===== src/rtl/byte_bcd_display_scanner.sv =====
// Byte-to-BCD converter (iterative double-dabble) feeding a three-digit
// multiplexed 7-segment scanner with optional leading-zero blanking.
module byte_bcd_display_scanner #(
  parameter int REFRESH_DIV       = 50000,
  parameter bit BLANK_LEADING     = 1'b1,
  parameter bit ENABLE_ACTIVE_LOW = 1'b1
) (
  input  logic       clk,
  input  logic       rst_n,
  input  logic [7:0] byte_in,
  input  logic       byte_valid,
  output logic       byte_ready,
  output logic       conv_done,
  output logic [3:0] digit_bcd,
  output logic [2:0] digit_en
);

  localparam int DIV_W = (REFRESH_DIV > 1) ? $clog2(REFRESH_DIV) : 1;
  localparam logic [DIV_W-1:0] DIV_MAX = DIV_W'(REFRESH_DIV - 1);
  localparam logic [3:0] BLANK_CODE = 4'hF;

  typedef enum logic [1:0] {
    IDLE   = 2'd0,
    SHIFT  = 2'd1,
    COMMIT = 2'd2
  } state_t;

  state_t            state_r, state_s;
  logic [19:0]       shift_r, shift_s;
  logic [2:0]        iter_r, iter_s;
  logic              commit_s;
  logic [3:0]        hund_r, tens_r, ones_r;
  logic              conv_done_r;
  logic [DIV_W-1:0]  div_r;
  logic [1:0]        slot_r;
  logic [3:0]        digit_s, digit_bcd_r;
  logic [2:0]        en_onehot_s, digit_en_r;

  // One double-dabble iteration: correct each BCD nibble >= 5, then shift left.
  function automatic logic [19:0] dabble_step(input logic [19:0] sr);
    logic [19:0] adj;
    adj = sr;
    for (int i = 0; i < 3; i++) begin
      if (adj[8+4*i +: 4] >= 4'd5) begin
        adj[8+4*i +: 4] = adj[8+4*i +: 4] + 4'd3;
      end else begin
        adj[8+4*i +: 4] = adj[8+4*i +: 4];
      end
    end
    return {adj[18:0], 1'b0};
  endfunction

  assign byte_ready = (state_r == IDLE);
  assign conv_done  = conv_done_r;
  assign digit_bcd  = digit_bcd_r;
  assign digit_en   = digit_en_r;

  // FSM state and conversion datapath registers
  always_ff @(posedge clk or negedge rst_n) begin
    if (!rst_n) begin
      state_r <= IDLE;
      shift_r <= 20'd0;
      iter_r  <= 3'd0;
    end else begin
      state_r <= state_s;
      shift_r <= shift_s;
      iter_r  <= iter_s;
    end
  end

  // FSM next-state and datapath next values
  always_comb begin
    state_s  = state_r;
    shift_s  = shift_r;
    iter_s   = iter_r;
    commit_s = 1'b0;
    case (state_r)
      IDLE: begin
        if (byte_valid) begin
          state_s = SHIFT;
          shift_s = {12'd0, byte_in};
          iter_s  = 3'd0;
        end else begin
          state_s = IDLE;
        end
      end
      SHIFT: begin
        shift_s = dabble_step(shift_r);
        iter_s  = iter_r + 3'd1;
        if (iter_r == 3'd7) begin
          state_s = COMMIT;
        end else begin
          state_s = SHIFT;
        end
      end
      COMMIT: begin
        commit_s = 1'b1;
        state_s  = IDLE;
      end
      default: begin
        state_s = IDLE;
      end
    endcase
  end

  // Display registers and the commit pulse
  always_ff @(posedge clk or negedge rst_n) begin
    if (!rst_n) begin
      hund_r      <= 4'd0;
      tens_r      <= 4'd0;
      ones_r      <= 4'd0;
      conv_done_r <= 1'b0;
    end else begin
      conv_done_r <= commit_s;
      if (commit_s) begin
        hund_r <= shift_r[19:16];
        tens_r <= shift_r[15:12];
        ones_r <= shift_r[11:8];
      end
    end
  end

  // Refresh divider and slot rotation, free-running
  always_ff @(posedge clk or negedge rst_n) begin
    if (!rst_n) begin
      div_r  <= '0;
      slot_r <= 2'd0;
    end else if (div_r == DIV_MAX) begin
      div_r  <= '0;
      slot_r <= (slot_r == 2'd2) ? 2'd0 : slot_r + 2'd1;
    end else begin
      div_r <= div_r + DIV_W'(1);
    end
  end

  // Digit selection with leading-zero blanking
  always_comb begin
    digit_s     = ones_r;
    en_onehot_s = 3'b001;
    case (slot_r)
      2'd0: begin
        digit_s     = ones_r;
        en_onehot_s = 3'b001;
      end
      2'd1: begin
        if (BLANK_LEADING && (hund_r == 4'd0) && (tens_r == 4'd0)) begin
          digit_s = BLANK_CODE;
        end else begin
          digit_s = tens_r;
        end
        en_onehot_s = 3'b010;
      end
      2'd2: begin
        if (BLANK_LEADING && (hund_r == 4'd0)) begin
          digit_s = BLANK_CODE;
        end else begin
          digit_s = hund_r;
        end
        en_onehot_s = 3'b100;
      end
      default: begin
        digit_s     = ones_r;
        en_onehot_s = 3'b001;
      end
    endcase
  end

  // Registered display outputs; bus and enable always move together
  always_ff @(posedge clk or negedge rst_n) begin
    if (!rst_n) begin
      digit_bcd_r <= 4'd0;
      digit_en_r  <= ENABLE_ACTIVE_LOW ? 3'b110 : 3'b001;
    end else begin
      digit_bcd_r <= digit_s;
      digit_en_r  <= ENABLE_ACTIVE_LOW ? ~en_onehot_s : en_onehot_s;
    end
  end

endmodule


===== config.mk =====
export PLATFORM = ihp-sg13g2
export DESIGN_NAME = byte_bcd_display_scanner
export DESIGN_NICKNAME = d
export VERILOG_FILES = /design/src/rtl/byte_bcd_display_scanner.sv
export SDC_FILE = /design/constraint.sdc
export NUM_CORES = 1
export LEC_CHECK = 0
export BUFFER_PORTS_ARGS = -buffer_cell sg13g2_buf_2
export CAP_MARGIN = 5
export CORE_UTILIZATION = 30
export CTS_CLUSTER_SIZE = 6
export DETAILED_ROUTE_END_ITERATION = 16
export PLACE_DENSITY_LB_ADDON = 0.15
export SYNTH_ARGS = -nofsm -noshare
export SYNTH_HDL_FRONTEND = slang
export SYNTH_SLANG_ARGS = --single-unit

===== constraint.sdc =====
create_clock -name clk -period 1.45 [get_ports clk]
set_clock_uncertainty 0.2 [all_clocks]
set_input_delay 0.29 -clock clk [delete_from_list [all_inputs] [get_ports clk]]
set_output_delay 0.29 -clock clk [all_outputs]
set_load 0.01 [all_outputs]

==> key figures, run 1 <==
Synthesis
  – Mux cell area share after synthesis: 3.80%
  – Top cell type's share of synthesized area: 58.7%
  – Post-Syn Nets: between 200 and 300
  – Main synth FF type: dfrbpq_1
  – Xor/xnor share of the synthesized area: roughly 4.4%
  – Simple-gate portion of the synthesized area: 16.8%
  – Seq cells post-synth: 63
  – Synth area leaders: dfrbpq_1 (59%), o21ai_1 (7.1%), nand2_1 (3.9%)
  – Yosys cell types: 25
  – Syn_area_per_cell: 18.3 um2
  – Post-synthesis sequential area ratio: about three fifths
  – Mapped Area: 0.00526 mm2
  – Compound-cell area share of the yosys netlist: 12.5%
  – Mapped Cells: about 290
  – Main combinational cell family by area after synthesis: simple AND/OR/NAND/NOR gates
  – Cell accounting for the most synthesized area: dfrbpq_1
  – YS warnings: 1

STA
  – Count of final setup violators: 0
  – Max-slew violation count: 0
  – Max_slew headroom: 87.9%
  – Minimum clock period: 1.33 ns
  – Final Hold Viols: 0
  – Max-fanout violation count: 1
  – Final WS setup: 0.123 ns
  – RSZ-0062 raised after global routing: false
  – Setup TNS: 0 ns
  – Final Cycle Share: 91.5%
  – Worst slew pin tran: 0.305 ns
  – Highest clock rate: 0.754 GHz

Global route
  – Grt ovf: 0
  – Largest net degree at the start of global routing: 17
  – Initial antenna violation count: 0
  – Vias in the first global route: 2329
  – GRT Resource Usage Total: under 10%
  – First-pass GRT wire length: 13300 um

CTS
  – CTS sink cnt: 63
  – Postcts setup bufs: 0
  – Reg clk slew, reported paths: 0.03 ns
  – Total CTS buffers: 17
  – CTS Buffer Depth: 2
  – Worst-Skew Late Latency: between 0.3 and 0.4 ns
  – CTS tree: done
  – Root Buffer: buf_4
  – Post-CTS sizing: 0
  – Max H-tree Level: 4

Setup path
  – Crit end category: flip-flop
  – Critical path launch point type: flip-flop
  – Crit path required time: 1.46 ns
  – Worst setup path category: reg -> reg
  – Crit path DAT: 1.34 ns
  – CP max FO: 6

Power
  – PD cells: 863 mW/mm2
  – Peak VDD IR: 6.83 mV
  – P_leak: ~0.71 uW

Routing
  – Vias/cell: about 6.2
  – Total number of vias: 2163
  – Routed len/inst: 22.6 um
  – Pre-antenna DRT Iters: 4
  – Routed wire length: 7880 um
  – Antenna Nets Post-Route: 0
  – Drt initial violations: slightly above 90
  – DRC: 0

Cells and area
  – Fin nets: between 300 and 400
  – Commonest non-fill, non-tap cell in the layout: dfrbpq_1
  – Most frequent cells in the layout: dfrbpq_1 (63), o21ai_1 (41), nand2_1 (28), buf_1 (24), buf_2 (22)
  – Antenna Cells: 0
  – Area grow syn2layout: 15.5%
  – Share of cells above drive strength 1: 12.6%

Place
  – Routability cong.: 0.481
  – Post-Place Worst Slack: 0.133 ns
  – Post-detail-place hpwl: 5840 um
  – PortBufs: 19

Floorplanning
  – Area of the core: about 0.017 mm2
  – Top-level I/O count: 20
  – Tap Cells: 0
  – Die ar.: 0.0280 mm2
  – Starting Density: 31.0%
  – Die Wd: 167 um
  – Row count: 34
  – Die height: 167 um

Flow run
  – Max Cap Viol: 0

Status
  – Run status: finished with violations
  – Failing checks: max-fanout violations

Hold path
  – Hold WC Path Type: in -> async
[power breakdown]
group          switching, uW  internal, uW
clock network            469           831
logic                    424           423
registers                219          2870
[cell usage after synthesis, types with 5 or more instances]
master / instances
buf_1: 10
nor2_1: 19
xor2_1: 6
xnor2_1: 10
a22oi_1: 13
dfrbpq_1: 63
mux2_1: 11
inv_1: 19
nand2_1: 28
nor3_1: 9
o21ai_1: 41
nand4_1: 5
nand2b_1: 6
a21oi_1: 10
nand3_1: 5
nor2b_1: 7
or2_1: 6
[worst max-delay path: stages, from the launching register on]
cell and delay [ns]:
dfrbpq_1 0.23, nand4_1 0.18, nor4_1 0.32, a22oi_1 0.14, mux2_1 0.13
[state kept, by name, summed over array words and instances (netlist names)]
register / count
div_r: 16
iter_r: 3
state_r: 2
slot_r: 2
digit_en: 3
ones_r: 4
digit_bcd: 4
tens_r: 4
hund_r: 4
shift_r: 20
conv_done: 1
[what timing repair did]
action / CTS / global route
endpoints found under the hold margin: 7 / 0
endpoints found under the setup margin: 0 / 0
hold buffers: 7 / 0
[metal layers]
layer	vias to the layer above	track usage (%)	part of all wire, %	wire length, um
Metal1	1163	-	-	-
Metal2	983	9.57	50	3920
Metal3	17	7.39	50	3910
Metal4	0	0	0.74	58
Metal5	-	0	0	0
[cells by family after synthesis]
logic type                count (synthesis)
xor gates and xnor gates                 16
DFF                                      63
muxes                                    11
and+or+nand+nor                         100
buffers and inverters                    30
AOI/OAI and AO/OA                        68
[worst paths after layout]
kind	endpoint	startpoint	cells past startpoint	slack (ns)
max	div_r[15]	div_r[0]	4	0.12
min	div_r[11]	rst_n	1	0.01
max reg2reg	div_r[15]	div_r[0]	4	0.12
min reg2reg	digit_en[2]	slot_r[0]	1	0.07
max in group asynchronous	iter_r[2]	rst_n	3	0.73
min in group clk	shift_r[0]	byte_valid	4	0.05
[through the flow]
stage / total power, uW / hold slack (ns) / area (um2) / utilization (%) / instances
final: 5240 / 0.00968 / 6070 / 35.8 / 349
after global routing: 5540 / 0.00448 / 6070 / 35.8 / 349
after floorplan: 3690 / 0.0630 / 5260 / - / 288
after detailed placement: 3960 / 0.0682 / 5560 / 32.8 / 324
after CTS: 5290 / 0.0102 / 6070 / 35.8 / 349
after global placement: 3950 / 0.0636 / 5560 / 32.8 / 324
[final cells by class]
| type | count | area [um2] |
|---|---|---|
| Clock buffer | 17 | 392 |
| Clock inverter | 1 | 5.44 |
| Fill cell | 1072 | 10900 |
| Inverter | 19 | 103 |
| Multi-Input combinational cell | 195 | 1970 |
| Sequential cell | 63 | 3090 |
| Timing Repair Buffer | 54 | 512 |
Note: power is estimated with default switching activity, not from simulation.
==> run 2, diff against run 1 <==
--- a/config.mk
+++ b/config.mk
@@ -6,8 +6,8 @@
 export NUM_CORES = 1
 export LEC_CHECK = 0
 export BUFFER_PORTS_ARGS = -buffer_cell sg13g2_buf_2
-export CAP_MARGIN = 5
-export CORE_UTILIZATION = 30
+export CAP_MARGIN = 30
+export CORE_UTILIZATION = 40
 export CTS_CLUSTER_SIZE = 6
 export DETAILED_ROUTE_END_ITERATION = 16
 export PLACE_DENSITY_LB_ADDON = 0.15
==> run 2 against run 1 <==
The run still ends with max-fanout violations unresolved. Global-route usage grew 0.93 points. Maximum frequency grew 1.9%. Via count shrank 3.7%. Die area shrank 20%. First-iteration DRC count shrank 5.4%. Final cell count grew 0.57%. Wire length shrank 4.9%. Total power grew 0.25%. Combinational power grew 3.1%. Critical path type unchanged.
==> key figures, run 2 (synthesis gave the netlist of run 1 again) <==
STA
  – Max-slew violation count: 0 (unchanged)
  – Highest clock rate: 0.768 GHz (+1.9%)
  – RSZ-0062 raised after global routing: false
  – Worst slew pin tran: 0.299 ns (-0.00606 ns)
  – Final Cycle Share: 89.8% (-1.7 points)
  – Max-fanout violation count: 1 (unchanged)
  – Final Hold Viols: 0 (unchanged)
  – Count of final setup violators: 0 (unchanged)
  – Max_slew headroom: 88.1% (+0.24 points)
  – Setup TNS: 0 ns (unchanged)
  – Minimum clock period: 1.30 ns (-0.0251 ns)

Cells and area
  – Post-layout instance area: 0.00609 mm2 (+0.36%)
  – Final core occ: 48.6% (+13 points)
  – Most frequent cells in the layout: dfrbpq_1 (63), o21ai_1 (41), nand2_1 (28), buf_1 (25), buf_2 (22)
  – Share of cells above drive strength 1: 12.8% (+0.21 points)
  – Antenna Cells: 0 (unchanged)
  – Filler cells: 718 (-33%)
  – Multi-input logic area: 0.00197 mm2 (unchanged)
  – Register area: 0.00309 mm2 (unchanged)
  – Most flops, register: shift_r
  – Commonest non-fill, non-tap cell in the layout: dfrbpq_1
  – Area grow syn2layout: 15.9%
  – Max reg flops: 20 (unchanged)
  – Final Non-Filler Cells: 351 (+0.57%)
  – Regs by FF count: shift_r (20), div_r (16)
  – Fin nets: 363 (+0.55%)

Place
  – PortBufs: 19 (unchanged)
  – Placed Cells: 326 (+0.62%)
  – Placed Area: 0.00558 mm2 (+0.39%)
  – Routability cong.: 0.479 (-0.27%)
  – Post-detail-place hpwl: 5420 um (-7.1%)

Status
  – Run status: finished with violations
  – Failing checks: max-fanout violations

Global route
  – First-pass GRT wire length: 12900 um (-3.1%)
  – Largest net degree at the start of global routing: 17 (unchanged)
  – Vias in the first global route: 2204 (-5.4%)
  – Grt ovf: 0 (unchanged)
  – GRT Resource Usage Total: 5.12% (+0.93 points)
  – Initial antenna violation count: 0 (unchanged)

Power
  – Clock share of power: 24.7% (about the same)
  – Peak VDD IR: 9.27 mV (+36%)
  – Logic gate share of total power: 16.6% (+0.4 points)
  – P_leak: 0.435 uW (-39%)
  – Sequential Power Share: 58.7% (-0.3 points)
  – Net Switching: 1110 uW (-0.64%)
  – Internal: 4150 uW (+0.49%)
  – PD cells: 862 mW/mm2 (-0.11%)
  – Switch share: 21.1% (-0.19 points)

Routing
  – DR WL Metal3: 3640 um (-6.7%)
  – Antenna Nets Post-Route: 0 (unchanged)
  – Vias/cell: 5.93 (-4.3%)
  – Routed wire length: 7490 um (-4.9%)
  – DR top layer: Metal4
  – DRC: 0 (unchanged)
  – Routed len/inst: 21.3 um (-5.5%)
  – Pre-antenna DRT Iters: 4 (unchanged)
  – Metal4 WL post-DR: 8 um (-86%)
  – Drt initial violations: 87 (-5.4%)
  – Total number of vias: 2082 (-3.7%)
  – DRT Metal2 WL: 3840 um (-2.0%)

Setup path
  – Crit path required time: 1.46 ns (about the same)
  – CP max FO: 5 (-1)
  – Worst setup path category: reg -> reg
  – Worst R2R Setup Slack: 0.15 ns (+0.03 ns)
  – Crit end category: flip-flop
  – Critical path launch point type: flip-flop
  – Crit path DAT: 1.32 ns (-0.02 ns)

Floorplanning
  – Starting Density: 42.0% (+11 points)
  – Area of the core: 0.0125 mm2 (-26%)
  – Die ar.: 0.0224 mm2 (-20%)
  – Die height: 150 um (-11%)
  – Row count: 29 (-15%)
  – Tap Cells: 0 (unchanged)
  – Top-level I/O count: 20 (unchanged)
  – Die Wd: 150 um (-11%)

CTS
  – Root Buffer: buf_4
  – Reg clk slew, reported paths: 0.03 ns (about the same)
  – Total CTS buffers: 17 (unchanged)
  – Postcts setup bufs: 0 (unchanged)
  – CTS tree: done
  – CTS Buffer Depth: 2 (unchanged)
  – Worst-Skew Late Latency: 0.33 ns (about the same)
  – CTS sink cnt: 63 (unchanged)
  – Max H-tree Level: 4 (unchanged)

Flow run
  – Max Cap Viol: 0 (unchanged)

Hold path
  – Hold WC Path Type: in -> reg
-- run 2: layout make-up --
| class | count | share of cell area (%) |
|---|---|---|
| clock inverter | 1 | 0.0894 |
| inverter | 19 | 1.70 |
| sequential | 63 | 50.7 |
| timing repair buffer | 56 | 8.76 |
| multi-input combinational | 195 | 32.4 |
| clock buffer | 17 | 6.43 |
-- run 2: worst paths after layout --
path | from | endpoint | cells past startpoint
min | byte_valid | shift_r[0] | 4
min in group asynchronous | rst_n | div_r[11] | 2
min reg2reg | slot_r[0] | digit_en[2] | 1
max reg2reg | div_r[1] | div_r[15] | 4
max | div_r[1] | div_r[15] | 4
max in group asynchronous | rst_n | shift_r[15] | 3
-- run 2: metal layers --
layer / vias to the layer above / global-route usage, %
Metal5: - / 0
Metal4: 0 / 0
Metal3: 6 / 8.89
Metal2: 913 / 11.9
Metal1: 1163 / -
-- run 2: what timing repair did --
item,in CTS,in global routing
resized for setup,0,0
hold buffers,7,0
hold endpoints to repair,7,0
-- run 2: stage by stage --
step	total power, uW	setup slack [ns]	hold WS, ns
2_1_floorplan	3690	0.147	0.0630
3_3_place_gp	3960	0.154	0.0654
3_5_place_dp	3970	0.143	0.0652
4_1_cts	5300	0.131	0.0249
5_1_grt	5510	0.0251	0.0362
6_report	5250	0.148	0.0396
-- run 2: critical path: stages, from the launching register on --
cell and delay (ns):
dfrbpq_1 0.23, nand4_1 0.18, nor4_1 0.32, a22oi_1 0.14
mux2_1 0.13
-- run 2: power by group through the flow --
stage          clock [uW]  sequential, uW  combinational (uW)
2_1_floorplan           0            3040                 647
3_3_place_gp            0            3110                 854
3_5_place_dp            0            3110                 866
4_1_cts              1330            3080                 878
5_1_grt              1400            3130                 986
6_report             1300            3080                 873
==> run 3, diff against run 2 <==
--- a/config.mk
+++ b/config.mk
@@ -5,6 +5,7 @@
 export SDC_FILE = /design/constraint.sdc
 export NUM_CORES = 1
 export LEC_CHECK = 0
+export ABC_AREA = 1
 export BUFFER_PORTS_ARGS = -buffer_cell sg13g2_buf_2
 export CAP_MARGIN = 30
 export CORE_UTILIZATION = 40
==> run 3 against run 2 <==
The flow still finishes with violations (max-fanout violations). Maximum frequency fell by 8.2%. Utilization is 1.2 points higher. Clock-buffer cell count is 14 higher. Register-to-register slack lost 0.12 ns. Clock power is 12% higher. Critical path depth is 5 higher. Sequential share of layout area is 0.15 points higher. Sequential power increased by 6.5%. Largest cell class unchanged. Largest power group unchanged. Highest routed layer unchanged.
==> key figures, run 3 <==
Setup path
  – CP max-delay cell: dfrbpq_2
  – Worst setup path category: reg -> reg
  – Critical path launch point type: flip-flop
  – CP max FO: 4 (-1)
  – Critical-path cell list: nand2_2, nor3_2, nand4_1, nor3_2, nand3_1, nor3_2, nand2_2, nand2b_2, nor2b_2
  – CP peak stage delay: 0.19 ns (-0.13 ns)
  – Crit end category: flip-flop
  – Crit path required time: 1.47 ns (about the same)
  – Most Frequent Cell on Critical Path: nor3_2
  – Crit path DAT: 1.44 ns (+0.12 ns)
  – Worst R2R Setup Slack: 0.03 ns (-0.12 ns)

Routing
  – Drt initial violations: 69 (-21%)
  – DRT Metal2 WL: 3830 um (-0.34%)
  – DR WL Metal3: 3570 um (-1.9%)
  – Pre-antenna DRT Iters: 4 (unchanged)
  – Vias/cell: 5.51 (-7.1%)
  – Total number of vias: 2110 (+1.3%)
  – Routed wire length: 7410 um (-1.1%)
  – DR top layer: Metal4
  – Routed len/inst: 19.3 um (-9.3%)
  – DRC: 0 (unchanged)
  – Antenna Nets Post-Route: 0 (unchanged)
  – Metal4 WL post-DR: 10 um (+25%)

Place
  – Routability cong.: 0.480 (about the same)
  – Post-detail-place hpwl: 5380 um (-0.78%)
  – PortBufs: 19 (unchanged)
  – Post-Place Worst Slack: 0.0220 ns (-0.121 ns)
  – Placed Cells: 337 (+3.4%)

CTS
  – Worst-Skew Late Latency: 0.33 ns (about the same)
  – CTS tree: done
  – CTS sink cnt: 63 (unchanged)
  – Total CTS buffers: 17 (unchanged)
  – Reg clk slew, reported paths: 0.03 ns (about the same)
  – CTS Buffer Depth: 2 (unchanged)
  – Max H-tree Level: 4 (unchanged)
  – Root Buffer: buf_4

Synthesis
  – Cell accounting for the most synthesized area: dfrbpq_1
  – Post-synthesis sequential area ratio: 61.9% (+3.1 points)
  – Top cell type's share of synthesized area: 61.9% (+3.1 points)
  – Mapped Cells: 290 (+0.69%)
  – YS warnings: 1 (unchanged)
  – Post-Syn Nets: 301 (+0.67%)
  – Seq cells post-synth: 63 (unchanged)
  – Syn_area_per_cell: 17.2 um2 (-5.7%)
  – Most numerous cell in the Yosys netlist: dfrbpq_1
  – Synth area leaders: dfrbpq_1 (62%), o21ai_1 (8.2%), nor2_1 (6.0%)
  – Mapped Area: 0.00499 mm2 (-5.1%)
  – Yosys cell types: 22 (-12%)
  – Post-synth top cells: dfrbpq_1 (63), o21ai_1 (45), nor2_1 (41)
  – Main synth FF type: dfrbpq_1

Cells and area
  – Fin nets: 381 (+5.0%)
  – Commonest non-fill, non-tap cell in the layout: dfrbpq_1
  – Most frequent cells in the layout: dfrbpq_1 (61), o21ai_1 (45), buf_1 (45), nor2_1 (41), nand2_1 (35)
  – Max reg flops: 20 (unchanged)
  – Regs by FF count: shift_r (20), div_r (16)
  – Filler cells: 732 (+1.9%)
  – Share of cells above drive strength 1: 14.1% (+1.3 points)
  – Most flops, register: shift_r
  – Antenna Cells: 0 (unchanged)
  – Final Non-Filler Cells: 383 (+9.1%)
  – Area grow syn2layout: 21.9%

Floorplanning
  – Starting Density: 40.9% (-1.1 points)
  – Die Wd: 147 um (-2.0%)
  – Die height: 147 um (-2.0%)
  – Top-level I/O count: 20 (unchanged)
  – Row count: 29 (unchanged)
  – Area of the core: 0.0122 mm2 (-2.5%)
  – Tap Cells: 0 (unchanged)
  – Die ar.: 0.0215 mm2 (-3.9%)

STA
  – Minimum clock period: 1.42 ns (+0.117 ns)
  – Hold slack: 0.0661 ns (+0.0265 ns)
  – Count of final setup violators: 0 (unchanged)
  – Final Cycle Share: 97.8% (+8.0 points)
  – Final Hold Viols: 0 (unchanged)
  – RSZ-0062 raised after global routing: true
  – Max-slew violation count: 0 (unchanged)
  – Max_slew headroom: 89.5% (+1.4 points)
  – Worst slew pin tran: 0.262 ns (-0.0362 ns)
  – Highest clock rate: 0.705 GHz (-8.2%)
  – Max-fanout violation count: 1 (unchanged)
  – Final WS setup: 0.0314 ns (-0.117 ns)

Status
  – Run status: finished with violations
  – Failing checks: max-fanout violations

Global route
  – Grt ovf: 0 (unchanged)
  – Initial antenna violation count: 0 (unchanged)
  – Largest net degree at the start of global routing: 17 (unchanged)
  – Vias in the first global route: 2243 (+1.8%)
  – GRT Resource Usage Total: 5.21% (+0.081 points)
  – First-pass GRT wire length: 12600 um (-2.0%)

Power
  – PD cells: 957 mW/mm2 (+11%)
  – P_leak: 0.413 uW (-5.1%)
  – Peak VDD IR: 12.2 mV (+32%)
  – Overall power: 5820 uW (+11%)

Hold path
  – Hold WC Path Type: in -> reg

Flow run
  – Max Cap Viol: 0 (unchanged)
[run 3: power by group]
group	switching, uW	internal (uW)
sequential	190	3090
combinational	650	440
clock	512	941
[run 3: layout make-up]
class | instances | area [um2] | share of cell area, %
flip-flops and latches | 63 | 3090 | 50.8
clock buffers | 31 | 494 | 8.12
inverters | 33 | 181 | 2.98
repair buffers | 68 | 639 | 10.5
clock inverters | 1 | 5.44 | 0.0895
multi-input cells | 187 | 1670 | 27.5
[run 3: timing repair]
action,4_1_cts,5_1_grt
hold endpoints to repair,8,2
resized for setup,0,2
endpoints found under the setup margin,0,3
setup buffers,0,5
hold buffers,8,2
[run 3: worst max-delay path, delay by kind of cell, from the launching register on]
kind	cells	cell delay, ns
and+or+nand+nor	9	0.92
DFF	1	0.19
[run 3: metrics by stage]
step                utilization [%]  cell area, um2  TNS [ns]
floorplan                         -            4990    -0.279
global placement               44.1            5390         0
detailed placement             44.1            5390         0
CTS                            49.3            6010         0
global route                   49.8            6080    -0.163
finish                         49.8            6080         0
[run 3: layer usage]
metal	vias up	track usage, %
Metal5	-	0
Metal4	0	0
Metal3	4	8.91
Metal2	931	12.3
Metal1	1175	-
[run 3: path summary, 6_finish.rpt]
kind / from / to / depth (start not counted)
setup / recovery: div_r[1] / div_r[15] / 9
hold / removal: byte_valid / iter_r[2] / 4
setup reg to reg: div_r[1] / div_r[15] / 9
hold reg to reg: div_r[7] / div_r[7] / 1
max in group asynchronous: rst_n / div_r[3] / 4
min in group asynchronous: rst_n / shift_r[2] / 2
[run 3: kinds of logic after synthesis]
kind of cell	Yosys count	synth area share (%)
multiplexers	2	0.727
XOR/XNOR	9	2.62
AND/OR/NAND/NOR	111	18.3
buffers and inverters	40	4.65
flip-flops	63	61.9
AO/OA/AOI/OAI	65	11.9
